[config.mk]
export PLATFORM = asap7
export DESIGN_NAME = gray_addr_encoder
export DESIGN_NICKNAME = d
export VERILOG_FILES = /design/src/rtl/switch_pkg.sv /design/src/rtl/gray_addr_encoder_rr_pick16.sv /design/src/rtl/gray_addr_encoder.sv
export SDC_FILE = /design/constraint.sdc
export NUM_CORES = 1
export LEC_CHECK = 0
export BUFFER_PORTS_ARGS = -buffer_cell BUFx2_ASAP7_75t_R
export CAP_MARGIN = 10
export CORE_AREA = 1 1 6.9 7.1
export CORNER = BC
export CTS_CLUSTER_SIZE = 25
export DETAILED_ROUTE_END_ITERATION = 8
export DIE_AREA = 0 0 7.9 8.1
export GPL_ROUTABILITY_DRIVEN = 1
export PLACE_DENSITY = 0.8
export SLEW_MARGIN = 20
export SYNTH_ARGS = -nofsm -noshare
export SYNTH_HDL_FRONTEND = slang
export SYNTH_SLANG_ARGS = --single-unit
export TNS_END_PERCENT = 30
[constraint.sdc]
# times in ps, capacitances in fF
create_clock -name clk -period 260 [get_ports clk]
set_input_delay 26 -clock clk [delete_from_list [all_inputs] [get_ports clk]]
set_output_delay 26 -clock clk [all_outputs]
set_load 10 [all_outputs]
[src/rtl/switch_pkg.sv]
// Shared switch definitions: port count, address width, port types and the
// Gray/binary conversion helpers used by the encoder and decoder sides.
package switch_pkg;

   localparam int N_PORTS = 16;
   localparam int ADDR_W  = 4;

   typedef logic [N_PORTS-1:0] port_vec_t;
   typedef logic [ADDR_W-1:0]  port_addr_t;

   // Binary index to reflected Gray code
   function automatic port_addr_t bin2gray(input port_addr_t b);
      return b ^ (b >> 1);
   endfunction

   // Reflected Gray code back to binary index (prefix XOR from the MSB)
   function automatic port_addr_t gray2bin(input port_addr_t g);
      port_addr_t b;
      b[ADDR_W-1] = g[ADDR_W-1];
      for (int i = ADDR_W-2; i >= 0; i--)
         b[i] = b[i+1] ^ g[i];
      return b;
   endfunction

endpackage

[src/rtl/gray_addr_encoder_rr_pick16.sv]
// rr_pick16: combinational round-robin picker. Rotates the request vector so
// that ptr lands at bit 0, priority-encodes the lowest set bit, then adds ptr
// back to recover the absolute port index (mod 16 by 4-bit wrap).
module rr_pick16
   import switch_pkg::*;
(
   input  logic [N_PORTS-1:0] req,
   input  logic [ADDR_W-1:0]  ptr,
   output logic               found,
   output logic [ADDR_W-1:0]  sel_idx
);

   logic [2*N_PORTS-1:0] dbl;
   logic [N_PORTS-1:0]   rot;
   port_addr_t           off;

   assign dbl = {req, req};
   assign rot = dbl[ptr +: N_PORTS];

   // Lowest set bit of the rotated vector is the first requester at/after ptr
   always_comb begin
      off = '0;
      for (int i = N_PORTS-1; i >= 0; i--)
         if (rot[i]) off = port_addr_t'(i);
   end

   assign sel_idx = ptr + off;
   assign found   = |req;

endmodule

[src/rtl/gray_addr_encoder.sv]
// gray_addr_encoder: arbitrates 16 request lines, one port per transaction,
// and presents the winner's Gray address plus one-hot grant on a valid/ready
// output held stable until accepted. Every accept forces one idle cycle
// before the next arbitration.
// Build option: GRAY_ENC_RR_EN selects round-robin priority; without it the
// lowest requesting index always wins and no pointer register exists.
module gray_addr_encoder
   import switch_pkg::*;
(
   input  logic               clk,
   input  logic               rst,
   input  logic [N_PORTS-1:0] req,
   input  logic               addr_ready,
   output logic [ADDR_W-1:0]  addr_gray,
   output logic               addr_valid,
   output logic [N_PORTS-1:0] grant,
   output logic               busy
);

   localparam logic S_IDLE = 1'b0;
   localparam logic S_HOLD = 1'b1;

   logic       state;
   logic       found;
   port_addr_t pick_idx;
   port_addr_t ptr;
   logic       accept;

   assign accept = (state == S_HOLD) && addr_ready;

`ifdef GRAY_ENC_RR_EN
   port_addr_t sel_q;

   // Remember the granted index and advance the pointer past it on accept
   always_ff @(posedge clk or posedge rst) begin
      if (rst) begin
         sel_q <= '0;
         ptr   <= '0;
      end else if (state == S_IDLE && found) begin
         sel_q <= pick_idx;
      end else if (accept) begin
         ptr   <= sel_q + 1'b1;
      end
   end
`else
   assign ptr = '0;
`endif

   rr_pick16 u_pick (
      .req     (req),
      .ptr     (ptr),
      .found   (found),
      .sel_idx (pick_idx)
   );

   // IDLE/HOLD control with registered outputs; reset drops any open transaction
   always_ff @(posedge clk or posedge rst) begin
      if (rst) begin
         state      <= S_IDLE;
         addr_valid <= 1'b0;
         busy       <= 1'b0;
         addr_gray  <= '0;
         grant      <= '0;
      end else begin
         case (state)
            S_IDLE: begin
               if (found) begin
                  state      <= S_HOLD;
                  addr_valid <= 1'b1;
                  busy       <= 1'b1;
                  addr_gray  <= bin2gray(pick_idx);
                  grant      <= {{(N_PORTS-1){1'b0}}, 1'b1} << pick_idx;
               end
            end
            default: begin
               if (accept) begin
                  state      <= S_IDLE;
                  addr_valid <= 1'b0;
                  busy       <= 1'b0;
                  addr_gray  <= '0;
                  grant      <= '0;
               end
            end
         endcase
      end
   end

endmodule

# Word-level counts from Yosys, hierarchy flattened
# Cells that the tools add are included.
[totals]
reg_bits = 22
latch_bits = 0
mem_bits_rw = 0
rom_bits = 0
in_bits = 19
out_inout_bits = 22
wordCells = 39
memories = 0
[classes]
n_addsub = 0
mul = 0
div = 0
magnitude_cmp = 0
n_eq_ne = 1
shift = 1
n_mux = 28
n_bitwise = 1
n_reduce_logical = 4
[ops]
columns = ["operator", "n"]
rows = [
  ["$mux W4", 19],
  ["$mux W16", 3],
  ["$reduce_or A16 Y1", 1],
  ["$shl A1 B4 Y16 const A", 1],
  ["$mux W1", 6],
  ["$xor A4 B3 Y4", 1],
  ["$ne A2 B1 Y1 const B", 1],
  ["$reduce_and A2 Y1", 1],
  ["$reduce_bool A2 Y1", 1],
  ["$logic_and A1 B1 Y1", 1],
]

# Depth between registers and ports, before layout
# Gate-level depths: netlist of the first run.
[depth]
depth_word = 19
ltp_mapped = 6
mapped_depth_nobuf = 6

# Hierarchy
# A second synthesis of the first run with hierarchy kept.
[unflattened]
hier_cells = 327
area_unflattened_um2 = 42.705
[by_module_without_submodules]
columns = ["mod", "n_inst", "cells_per_inst", "area_each_um2", "seq_area_each_um2"]
rows = [
  ["rr_pick16", 1, 233, 28.212, 0.000],
  ["gray_addr_encoder", 1, 94, 14.493, 8.340],
]

# Worst setup path before layout of the first run
# Ideal clock, no wire load.
[synth_path]
path_kind = "input -> register"
startpoint = "in req[4]"
endpoint = "reg grant[12]"
setup_time_ps = 15.7
arrival_time_ps = 166.7
required_time_ps = 244.3
setup_slack_ps = 77.6
cell_stages = 6
path_buffers = 1
path_cell_list = "OR4x2 > OR4x2 > NAND2x2 > NAND2x2 > BUFx12f > OAI22x1"
[synth_via]
elab_chain_len = 8
elab_cells_between_ends = 11
cone_classes = "shift (1); mux (7); reduce/logical (3)"
[synth_rtl]
columns = ["element", "line", "text"]
rows = [
  ["start: declaration", "gray_addr_encoder.sv:12", "input logic [N_PORTS-1:0] req,"],
  ["$mux W4 (5 in series)", "gray_addr_encoder_rr_pick16.sv:24", "if (rot[i]) off = port_addr_t'(i);"],
  ["$shl A1 B4 Y16", "gray_addr_encoder.sv:72", "grant <= {{(N_PORTS-1){1'b0}}, 1'b1} << pick_idx;"],
  ["$mux W16", "gray_addr_encoder.sv:67", "if (found) begin"],
  ["$mux W16", "gray_addr_encoder.sv:65", "case (state)"],
  ["end signal: assignment", "gray_addr_encoder.sv:72", ""],
  ["end: declaration", "gray_addr_encoder.sv:16", "output logic [N_PORTS-1:0] grant,"],
]
# Several ways; a longest one is shown, not always the timed one. The select of a mux whose other input is x is not followed.
# A chain may end at the register's enable or synchronous reset.

# Worst setup path after layout of the first run
[layout_path]
startpoint = "reg state"
endpoint = "reg grant[12]"
[layout_via]
elab_chain_len = 3
elab_cells_between_ends = 5
cone_classes = "eq/ne (1); mux (1); reduce/logical (3)"
[layout_rtl]
columns = ["element", "line", "text"]
rows = [
  ["start: declaration", "gray_addr_encoder.sv:23", "logic state;"],
  ["start signal: assignment", "gray_addr_encoder.sv:59", "state <= S_IDLE;"],
  ["start signal: assignment", "gray_addr_encoder.sv:68", "state <= S_HOLD;"],
  ["start signal: assignment", "gray_addr_encoder.sv:77", "state <= S_IDLE;"],
  ["$logic_and A1 B1 Y1", "gray_addr_encoder.sv:29", "assign accept = (state == S_HOLD) && addr_ready;"],
  ["$ne A2 B1 Y1 (no source line)", "--", ""],
  ["$reduce_and A2 Y1 (no source line)", "--", ""],
]
# Several ways; a longest one is shown, not always the timed one.

==> out/qor.yml, run 1 <==
clock_network:
  post_cts_resized: 0
  tritoncts: "done"
  path_clk_slew_ps: 25
  root_buffer: "BUFx2"
  cts-htree-levels: 1
  cts.sinks: 22
  postCtsSetupRepairBufs: 0
  cts_buffers: 3
  cts_max_path_buffers: 2
  postCtsHoldBufs: 0
  clk_latency_ps: 34
detailed_routing:
  first_pass_iters: 3
  num_vias: 1322
  drtIter0Drc: 20
  ant_nets: 0
  m3_length_um: 161
  routed_wl_um: 311
  wl_per_cell_um: 1.346
  drc: 0
  wirelength_m2_um: 105
  wl_m4_um: 32
  viasPerCell: 5.723
timing:
  slew_viol_final: 0
  hold_viol: 0
  relSlewSlack_pct: 58.21
  skew_ps: 2.865
  setup_viol: 0
  rsz0062_at_grt: "no"
  max_freq_mhz: 5294
  holdWs_ps: 9.893
  tightestPinTransition_ps: 133.7
  setup_ws_ps: 71.09
  finalCritPeriodShare_pct: 72.66
  tns_ps: 0
  fin_crit_ps: 188.9
pwr:
  combinationalPowerShare_pct: 34.4
  p_int_uw: 120.2
  p_leak_uw: 0.009598
  max-vdd-ir-drop_v: 0.005422
  p_clk_share_pct: 24.5
  p_per_area_nw_per_um2: 9227
  swShare_pct: 42.47
  p_sw_uw: 88.73
  p_seq_share_pct: 41.0
logic_synthesis:
  synth_top_area_cell: "DFFASRHQNx1"
  synth_area_leaders: "DFFASRHQNx1 (47%), OAI22x1 (13%), INVx1 (8.4%), AO21x1 (3.0%), OR3x1 (3.0%)"
  ys_warn_count: 1
  ys_seq_area_share_pct: 47.27
  synthCells: 125
  syn_area_um2: 17.64
  ys_types: 23
  synth_top_area_share_pct: 47.27
  syn_avg_cell_area_um2: 0.1411
  synth-seq-cells: 22
global_route:
  grt_usage_pct: 6.265
  grt_pass1_wl_um: 523
  globalRouteOverflowTotal: 0
  grt_pass1_vias: 1260
  grt_max_degree: 23
setup_path:
  path_delay_family: "simple AND/OR/NAND/NOR gates"
  crit_chain: "INVx1 -> OR2x2 -> OR3x1 -> OR3x1 -> OAI22x1"
  required_ps: 280
  worst-path-buf-inv: 1
  path_class: "flip-flop to flip-flop"
  crit_top_cell: "OR3x1"
  critical_path_peak_fanout: 4
  slowest_stage: "DFFASRHQNx1"
  cp.arrival_ps: 209
  critPathMaxStageDelay_ps: 58
  end_kind: "flip-flop"
  r2r_setup_slack_ps: 71
  start_kind: "flip-flop"
final_layout:
  drive_gt1_share_pct: 32.62
  instances_no_fill: 231
  multiInputGateArea_um2: 7.363
  layout_common_cells: "BUFx2 (43), INVx1 (34), DFFASRHQNx1 (22), TIEHIx1 (22), OAI22x1 (16)"
  n_fill_cell: 203
  final_nets: 208
  syn2layout_area_growth_pct: 28.35
  final_common_cell: "BUFx2"
  final_util_pct: 65.36
  diodes: 0
  seq_area_um2: 8.340
status:
  status: "finished clean"
worst_hold_path:
  hold_class: "primary input to flip-flop"
placement:
  port_buffers: 40
  place_inst: 228
  dp_hpwl_um: 270.5
  pre_cts_ws_ps: 45.82
  gp_congestion: 0.4983
die:
  die_x_um: 7.900
  dieArea_um2: 63.99
  core_um2: 34.64
  die_h_um: 8.100
  num_rows: 22
  design.portCount: 41
  start_util_pct: 50.93
job:
  maxCapViolations: 0
[worst reg2reg max path: cells and delay by family (launching register included)]
family          cells  stage delay, ps
compound gates      1              17
flops               1              58
simple gates        3              83
buf+inv             1              17
[power groups by stage]
| stage | logic, uW | registers, uW | clock network [uW] |
|---|---|---|---|
| global route | 74.6 | 86.0 | 54.3 |
| global placement | 71.2 | 88.2 | 0 |
| detailed placement | 71.9 | 88.4 | 0 |
| CTS | 71.9 | 85.8 | 51.6 |
| floorplan | 57.2 | 87.9 | 0 |
| finish | 71.9 | 85.7 | 51.3 |
[synth_stat cells]
| cell | n |
|---|---|
| NAND2x1 | 5 |
| XNOR2x2 | 1 |
| OR4x1 | 3 |
| OA21x2 | 2 |
| OAI22x1 | 16 |
| INVx1 | 34 |
| OAI21x1 | 1 |
| OR4x2 | 3 |
| AO32x1 | 2 |
| AO21x1 | 6 |
| OR3x1 | 6 |
| BUFx12f | 1 |
| AOI21x1 | 3 |
| INVx3 | 1 |
| OA211x2 | 3 |
| BUFx2 | 1 |
| NOR2x1 | 5 |
| OR2x2 | 5 |
| AND3x1 | 1 |
| DFFASRHQNx1 | 22 |
| NAND2x2 | 2 |
| TIEHIx1 | 1 |
| OA31x2 | 1 |
[through the flow]
| step | power, uW | instance area [um^2] |
|---|---|---|
| 6_report | 208.9 | 22.64 |
| 4_1_cts | 209.3 | 22.64 |
| 5_1_grt | 214.9 | 22.64 |
| 3_5_place_dp | 160.3 | 22.42 |
| 2_1_floorplan | 145.2 | 18.56 |
| 3_3_place_gp | 159.4 | 22.42 |
[logic make-up (layout without fill, tap and decap cells)]
group	Yosys count	count (layout)	share of synthesized area, %
buffers and inverters	37	78	10.74
AO/OA/AOI/OAI	34	34	24.55
AND/OR/NAND/NOR	30	30	16.28
flip-flops	22	22	47.27
other	1	22	0.2479
XOR/XNOR	1	1	0.9091
[layer usage]
layer	global-route usage [%]	share of wire (%)	vias to the layer above
M7	0	0	-
M6	0	0	0
M5	2.637	3.9	0
M4	2.355	10	18
M3	12.91	52	65
M2	12.80	34	723
M1	-	-	516
[final cells by class]
cell class	count	share of cell area, %
Multi-Input combinational cell	65	32.52
Sequential cell	22	36.83
Clock buffer	3	0.9659
Inverter	35	6.890
Timing Repair Buffer	40	12.88
Tap cell	44	5.666
Tie cell	22	4.250
[registers in the layout (all words and copies together) (netlist names)]
name and count:
addr_gray 4, busy 1, grant 16, state 1
[worst paths after layout]
kind | start | to | cells past startpoint
min in group asynchronous | rst | grant[0]$_DFFE_PP0P_ | 2
worst min-delay path | addr_ready | state$_DFF_PP0_ | 3
worst max-delay path | state$_DFF_PP0_ | grant[12]$_DFFE_PP0P_ | 5
max in group asynchronous | rst | grant[8]$_DFFE_PP0P_ | 2
worst min register to register | addr_gray[3]$_DFFE_PP0P_ | addr_gray[3]$_DFFE_PP0P_ | 1
worst max register to register | state$_DFF_PP0_ | grant[12]$_DFFE_PP0P_ | 5
(Power assumes the default switching activity.)
==> run 2, diff against run 1 <==
Settings changed: CORE_AREA 1 1 6.9 7.1 to 1 1 7 7.2, DIE_AREA 0 0 7.9 8.1 to 0 0 8 8.2, PLACE_DENSITY 0.8 to 0.78.
Clock period 260 ps to 200 ps, I/O delays scaled along.
==> out/qor.yml, run 2 (synthesized netlist as in run 1, its figures left out) <==
clock_network:
  cts.sinks: 22  # unchanged
  postCtsSetupRepairBufs: 0  # unchanged
  root_buffer: "BUFx2"  # unchanged
  path_clk_slew_ps: 27  # was 25 ps
  cts_max_path_buffers: 2  # unchanged
  cts-htree-levels: 1  # unchanged
  postCtsHoldBufs: 0  # unchanged
  cts_buffers: 3  # unchanged
  clk_latency_ps: 34  # about the same
  post_cts_resized: 0  # unchanged
  tritoncts: "done"  # unchanged
final_layout:
  reg_top3: "grant x16, addr_gray x4"  # unchanged
  final_common_cell: "BUFx2"  # unchanged
  diodes: 0  # unchanged
  final_nets: 212  # was 208
  largest_reg_flops: 16  # unchanged
  drive_gt1_share_pct: 34.38  # was 32.62%
  fin_area_um2: 23.23  # was 22.64 um^2
  layout_common_cells: "BUFx2 (43), INVx1 (34), DFFASRHQNx1 (22), TIEHIx1 (22), OAI22x1 (16)"  # unchanged
  largest-register: "grant"  # unchanged
  instances_no_fill: 236  # was 231
  syn2layout_area_growth_pct: 31.65  # was 28.35%
setup_path:
  crit_chain: "INVx1 -> OR2x2 -> OR3x1 -> OR3x1 -> OAI22x1"  # unchanged
  start_kind: "flip-flop"  # unchanged
  end_kind: "flip-flop"  # unchanged
  critical_path_peak_fanout: 4  # unchanged
  required_ps: 221  # was 280 ps
  slowest_stage: "DFFASRHQNx1"  # unchanged
  path_class: "flip-flop to flip-flop"  # unchanged
  critPathMaxStageDelay_ps: 46  # was 58 ps
  cp.arrival_ps: 194  # was 209 ps
  crit_top_cell: "OR3x1"  # unchanged
  rr_worst_depth: 5  # unchanged
timing:
  setup_viol: 0  # unchanged
  finalCritPeriodShare_pct: 86.14  # was 72.66%
  tightestPinTransition_ps: 134.3  # was 133.7 ps
  relSlewSlack_pct: 58.04  # was 58.21%
  fin_crit_ps: 172.3  # was 188.9 ps
  skew_ps: 2.614  # was 2.865 ps
  max_freq_mhz: 5805  # was 5294 MHz
  slew_viol_final: 0  # unchanged
  tns_ps: 0  # unchanged
  rsz0062_at_grt: "no"  # unchanged
  hold_viol: 0  # unchanged
global_route:
  grt_pass1_vias: 1332  # was 1,260
  globalRouteOverflowTotal: 0  # unchanged
  grt_usage_pct: 6.978  # was 6.265%
  grt_pass1_wl_um: 594  # was 523 um
  grt_max_degree: 23  # unchanged
die:
  design.portCount: 41  # unchanged
  num_rows: 22  # unchanged
  die_h_um: 8.200  # was 8.100 um
  start_util_pct: 50.00  # was 50.93%
  dieArea_um2: 65.60  # was 63.99 um^2
  core_um2: 35.28  # was 34.64 um^2
  die_x_um: 8  # was 7.900 um
detailed_routing:
  first_pass_iters: 2  # was 3
  viasPerCell: 5.581  # was 5.723
  num_vias: 1317  # was 1,322
  wl_per_cell_um: 1.479  # was 1.346 um
  ant_nets: 0  # unchanged
  routed_wl_um: 349  # was 311 um
  drtIter0Drc: 9  # was 20
  drc: 0  # unchanged
pwr:
  p_leak_uw: 0.01015  # was 0.009598 uW
  p_per_area_nw_per_um2: 12980  # was 9227 nW/um^2
  max-vdd-ir-drop_v: 0.003314  # was 0.005422 V
  total_power_uw: 301.6  # was 208.9 uW
worst_hold_path:
  hold_depth: 3  # unchanged
  hold_class: "primary input to flip-flop"  # unchanged
placement:
  gp_congestion: 0.5100  # was 0.4983
  place_inst: 232  # was 228
  place_area_um2: 22.83  # was 22.42 um^2
  port_buffers: 40  # unchanged
  dp_hpwl_um: 294.8  # was 270.5 um
status:
  status: "finished clean"  # unchanged
job:
  maxCapViolations: 0  # unchanged
==> run 2: changes by cell type in the layout (fill, tap and decap cells not counted) <==
cell,before,now
BUFx8,0,1
BUFx3,0,3
BUFx6f,0,1
==> run 2: layout make-up <==
type                       count  area, um^2
tie                           22      0.9623
sequential                    22       8.340
clock buffer                   4      0.3937
multi-input combinational     65       7.363
tap                           44       1.283
inverter                      35       1.560
fill                         200       12.06
timing repair buffer          44       3.324
==> run 2: final timing paths <==
kind | startpoint | endpoint | slack (ps)
worst min-delay path | addr_ready | state$_DFF_PP0_ | 3
min in group asynchronous | rst | busy$_DFFE_PP0P_ | 13
worst max-delay path | state$_DFF_PP0_ | grant[13]$_DFFE_PP0P_ | 28
worst min register to register | grant[3]$_DFFE_PP0P_ | grant[3]$_DFFE_PP0P_ | 39
worst max register to register | state$_DFF_PP0_ | grant[13]$_DFFE_PP0P_ | 28
max in group asynchronous | rst | grant[11]$_DFFE_PP0P_ | 163
==> run 2: report_power, final <==
| part | total (uW) | internal, uW | switching [uW] |
|---|---|---|---|
| registers | 111 | 107 | 3.37 |
| clock network | 92.2 | 43.0 | 49.3 |
| logic | 98.6 | 31.5 | 67.1 |
| total | 302 | 182 | 120 |
==> run 2: critical path, delay by kind of cell (launching register included) <==
family,cells,cell delay (ps)
AO/OA/AOI/OAI,1,16
buffers and inverters,1,14
flip-flops,1,46
AND/OR/NAND/NOR,3,81
==> run 2: stage by stage <==
stage / hold slack (ps) / util, % / setup WS, ps
2_1_floorplan: 29.60 / - / 23.62
3_3_place_gp: 38.43 / 64.71 / 13.93
3_5_place_dp: 38.64 / 64.71 / 12.17
4_1_cts: 2.577 / 65.83 / 28.72
5_1_grt: 2.765 / 65.83 / 24.74
6_report: 3.101 / 65.83 / 27.73
==> run 2: routing by layer <==
layer	wire, um	vias up	track usage (%)
M7	0	-	0
M6	0	0	0
M5	15	0	3.106
M4	31	17	2.088
M3	182	66	14.91
M2	119	709	14.01
M1	-	525	-
==> run 3, diff against run 2 <==
Clock period 200 ps to 165 ps, I/O delays scaled along.
==> out/qor.yml, run 3 (synthesized netlist as in run 1, its figures left out) <==
final_layout:
  fin_area_um2: 25.31  # was 23.23 um^2
  n_fill_cell: 187  # was 200
  layout_common_cells: "BUFx2 (43), INVx1 (34), BUFx3 (25), DFFASRHQNx1 (22), TIEHIx1 (22)"  # was BUFx2 (43), INVx1 (34), DFFASRHQNx1 (22), TIEHIx1 (22), OAI22x1 (16)
  final_util_pct: 71.74  # was 65.83%
  largest_reg_flops: 16  # unchanged
  drive_gt1_share_pct: 41.86  # was 34.38%
  diodes: 0  # unchanged
  final_common_cell: "BUFx2"  # unchanged
  reg_top3: "grant x16, addr_gray x4"  # unchanged
  final_nets: 235  # was 212
  syn2layout_area_growth_pct: 43.47  # was 31.65%
  largest-register: "grant"  # unchanged
timing:
  tightestPinTransition_ps: 135.6  # was 134.3 ps
  fin_crit_ps: 158.3  # was 172.3 ps
  rsz0062_at_grt: "no"  # unchanged
  hold_viol: 0  # unchanged
  skew_ps: 1.927  # was 2.614 ps
  finalCritPeriodShare_pct: 95.95  # was 86.14%
  relSlewSlack_pct: 57.63  # was 58.04%
  slew_viol_final: 0  # unchanged
  holdWs_ps: 2.301  # was 3.101 ps
  max_freq_mhz: 6316  # was 5805 MHz
  setup_viol: 0  # unchanged
clock_network:
  postCtsSetupRepairBufs: 0  # unchanged
  cts_max_path_buffers: 2  # unchanged
  post_cts_resized: 0  # unchanged
  path_clk_slew_ps: 26  # was 27 ps
  postCtsHoldBufs: 0  # unchanged
  root_buffer: "BUFx2"  # unchanged
  cts-htree-levels: 1  # unchanged
  tritoncts: "done"  # unchanged
  cts.sinks: 22  # unchanged
  cts_buffers: 3  # unchanged
  clk_latency_ps: 34  # about the same
pwr:
  swShare_pct: 39.03  # was 39.71%
  p_clk_share_pct: 29.5  # was 30.6%
  p_int_uw: 232.9  # was 181.8 uW
  combinationalPowerShare_pct: 35.4  # was 32.7%
  p_sw_uw: 149.1  # was 119.8 uW
  p_leak_uw: 0.01234  # was 0.01015 uW
  total_power_uw: 382.0  # was 301.6 uW
  p_seq_share_pct: 35.1  # was 36.7%
  max-vdd-ir-drop_v: 0.004388  # was 0.003314 V
  p_per_area_nw_per_um2: 15090  # was 12,980 nW/um^2
setup_path:
  timing.rr.start: "state$_DFF_PP0_"  # unchanged
  worst-path-buf-inv: 1  # unchanged
  cp.arrival_ps: 181  # was 194 ps
  critical_path_peak_fanout: 4  # unchanged
  crit_chain: "INVx1 -> OR2x2 -> OR3x1 -> OR3x2 -> OAI22x1"  # was INVx1 -> OR2x2 -> OR3x1 -> OR3x1 -> OAI22x1
  slowest_stage: "DFFASRHQNx1"  # unchanged
  path_delay_family: "simple AND/OR/NAND/NOR gates"  # unchanged
  start_kind: "flip-flop"  # unchanged
  path_class: "flip-flop to flip-flop"  # unchanged
  timing.rr.end: "grant[13]$_DFFE_PP0P_"  # unchanged
  rr_worst_depth: 5  # unchanged
  critPathMaxStageDelay_ps: 46  # about the same
  end_kind: "flip-flop"  # unchanged
  r2r_setup_slack_ps: 7  # was 28 ps
  required_ps: 187  # was 221 ps
status:
  status: "finished clean"  # unchanged
job:
  maxCapViolations: 0  # unchanged
die:
  start_util_pct: 50.00  # unchanged
  die_h_um: 8.200  # unchanged
  core_um2: 35.28  # unchanged
  num_rows: 22  # unchanged
  dieArea_um2: 65.60  # unchanged
  die_x_um: 8  # unchanged
  design.portCount: 41  # unchanged
detailed_routing:
  viasPerCell: 5.510  # was 5.581
  drc: 0  # unchanged
  num_vias: 1427  # was 1,317
  wl_per_cell_um: 1.421  # was 1.479 um
  ant_nets: 0  # unchanged
  drtIter0Drc: 16  # was 9
  routed_wl_um: 368  # was 349 um
  first_pass_iters: 2  # unchanged
placement:
  port_buffers: 40  # unchanged
  gp_congestion: 0.5048  # was 0.5100
  place_area_um2: 24.92  # was 22.83 um^2
  dp_hpwl_um: 320.9  # was 294.8 um
global_route:
  globalRouteOverflowTotal: 0  # unchanged
  grt_usage_pct: 7.286  # was 6.978%
  grt_pass1_vias: 1449  # was 1,332
  grt_pass1_wl_um: 616  # was 594 um
  grt_max_degree: 23  # unchanged
worst_hold_path:
  holdPathEnd: "state$_DFF_PP0_"  # unchanged
  min-delay-start: "addr_ready"  # unchanged
  hold_class: "primary input to flip-flop"  # unchanged
  hold_depth: 3  # unchanged
[run 3: cell count changes in the layout (fill, tap and decap cells not counted), sizes merged]
cell and delta:
BUF +23
[run 3: cell type report]
class / instances / area (um^2) / area share, %
sequential: 22 / 8.340 / 32.95
multi-input combinational: 65 / 7.377 / 29.15
timing repair buffer: 67 / 5.395 / 21.31
inverter: 35 / 1.560 / 6.164
tap: 44 / 1.283 / 5.069
tie: 22 / 0.9623 / 3.802
clock buffer: 4 / 0.3937 / 1.555
[run 3: worst max path at each step]
stage / from / to / slack [ps] / cells after the start
6_report: state$_DFF_PP0_ / grant[13]$_DFFE_PP0P_ / 7 / 5
5_1_grt: state$_DFF_PP0_ / grant[14]$_DFFE_PP0P_ / 2 / 5
4_1_cts: state$_DFF_PP0_ / grant[14]$_DFFE_PP0P_ / 6 / 5
3_5_place_dp: req[3] / grant[7]$_DFFE_PP0P_ / -13 / 8
3_3_place_gp: req[3] / grant[7]$_DFFE_PP0P_ / -12 / 8
2_1_floorplan: req[3] / grant[10]$_DFFE_PP0P_ / -7 / 6
[run 3: tightest hold or removal path: cells and delay by family]
family	cells	cell delay (ps)
buffers and inverters	1	10
and+or+nand+nor	1	10
AOI/OAI and AO/OA	1	15
[run 3: per-stage QoR]
stage | setup TNS (ps) | std cells | setup WS, ps
6_report | 0 | 259 | 6.679
5_1_grt | 0 | 259 | 2.056
4_1_cts | 0 | 259 | 6.063
3_5_place_dp | -212.4 | 255 | -13.08
3_3_place_gp | -181.6 | 255 | -11.58
2_1_floorplan | -79.85 | 146 | -6.772
[run 3: routing by layer]
metal | wire length, um | vias up | global-route usage (%)
M7 | 0 | - | 0
M6 | 0 | 0 | 0
M5 | 15 | 0 | 3.239
M4 | 31 | 18 | 1.597
M3 | 196 | 86 | 16.42
M2 | 125 | 752 | 14.17
M1 | - | 571 | -
[run 3: power groups by stage]
stage	sequential (uW)	combinational, uW	clock, uW
floorplan	139	89.6	0
global placement	138	134	0
detailed placement	138	135	0
CTS	134	135	113
global route	135	140	118
finish	134	135	113
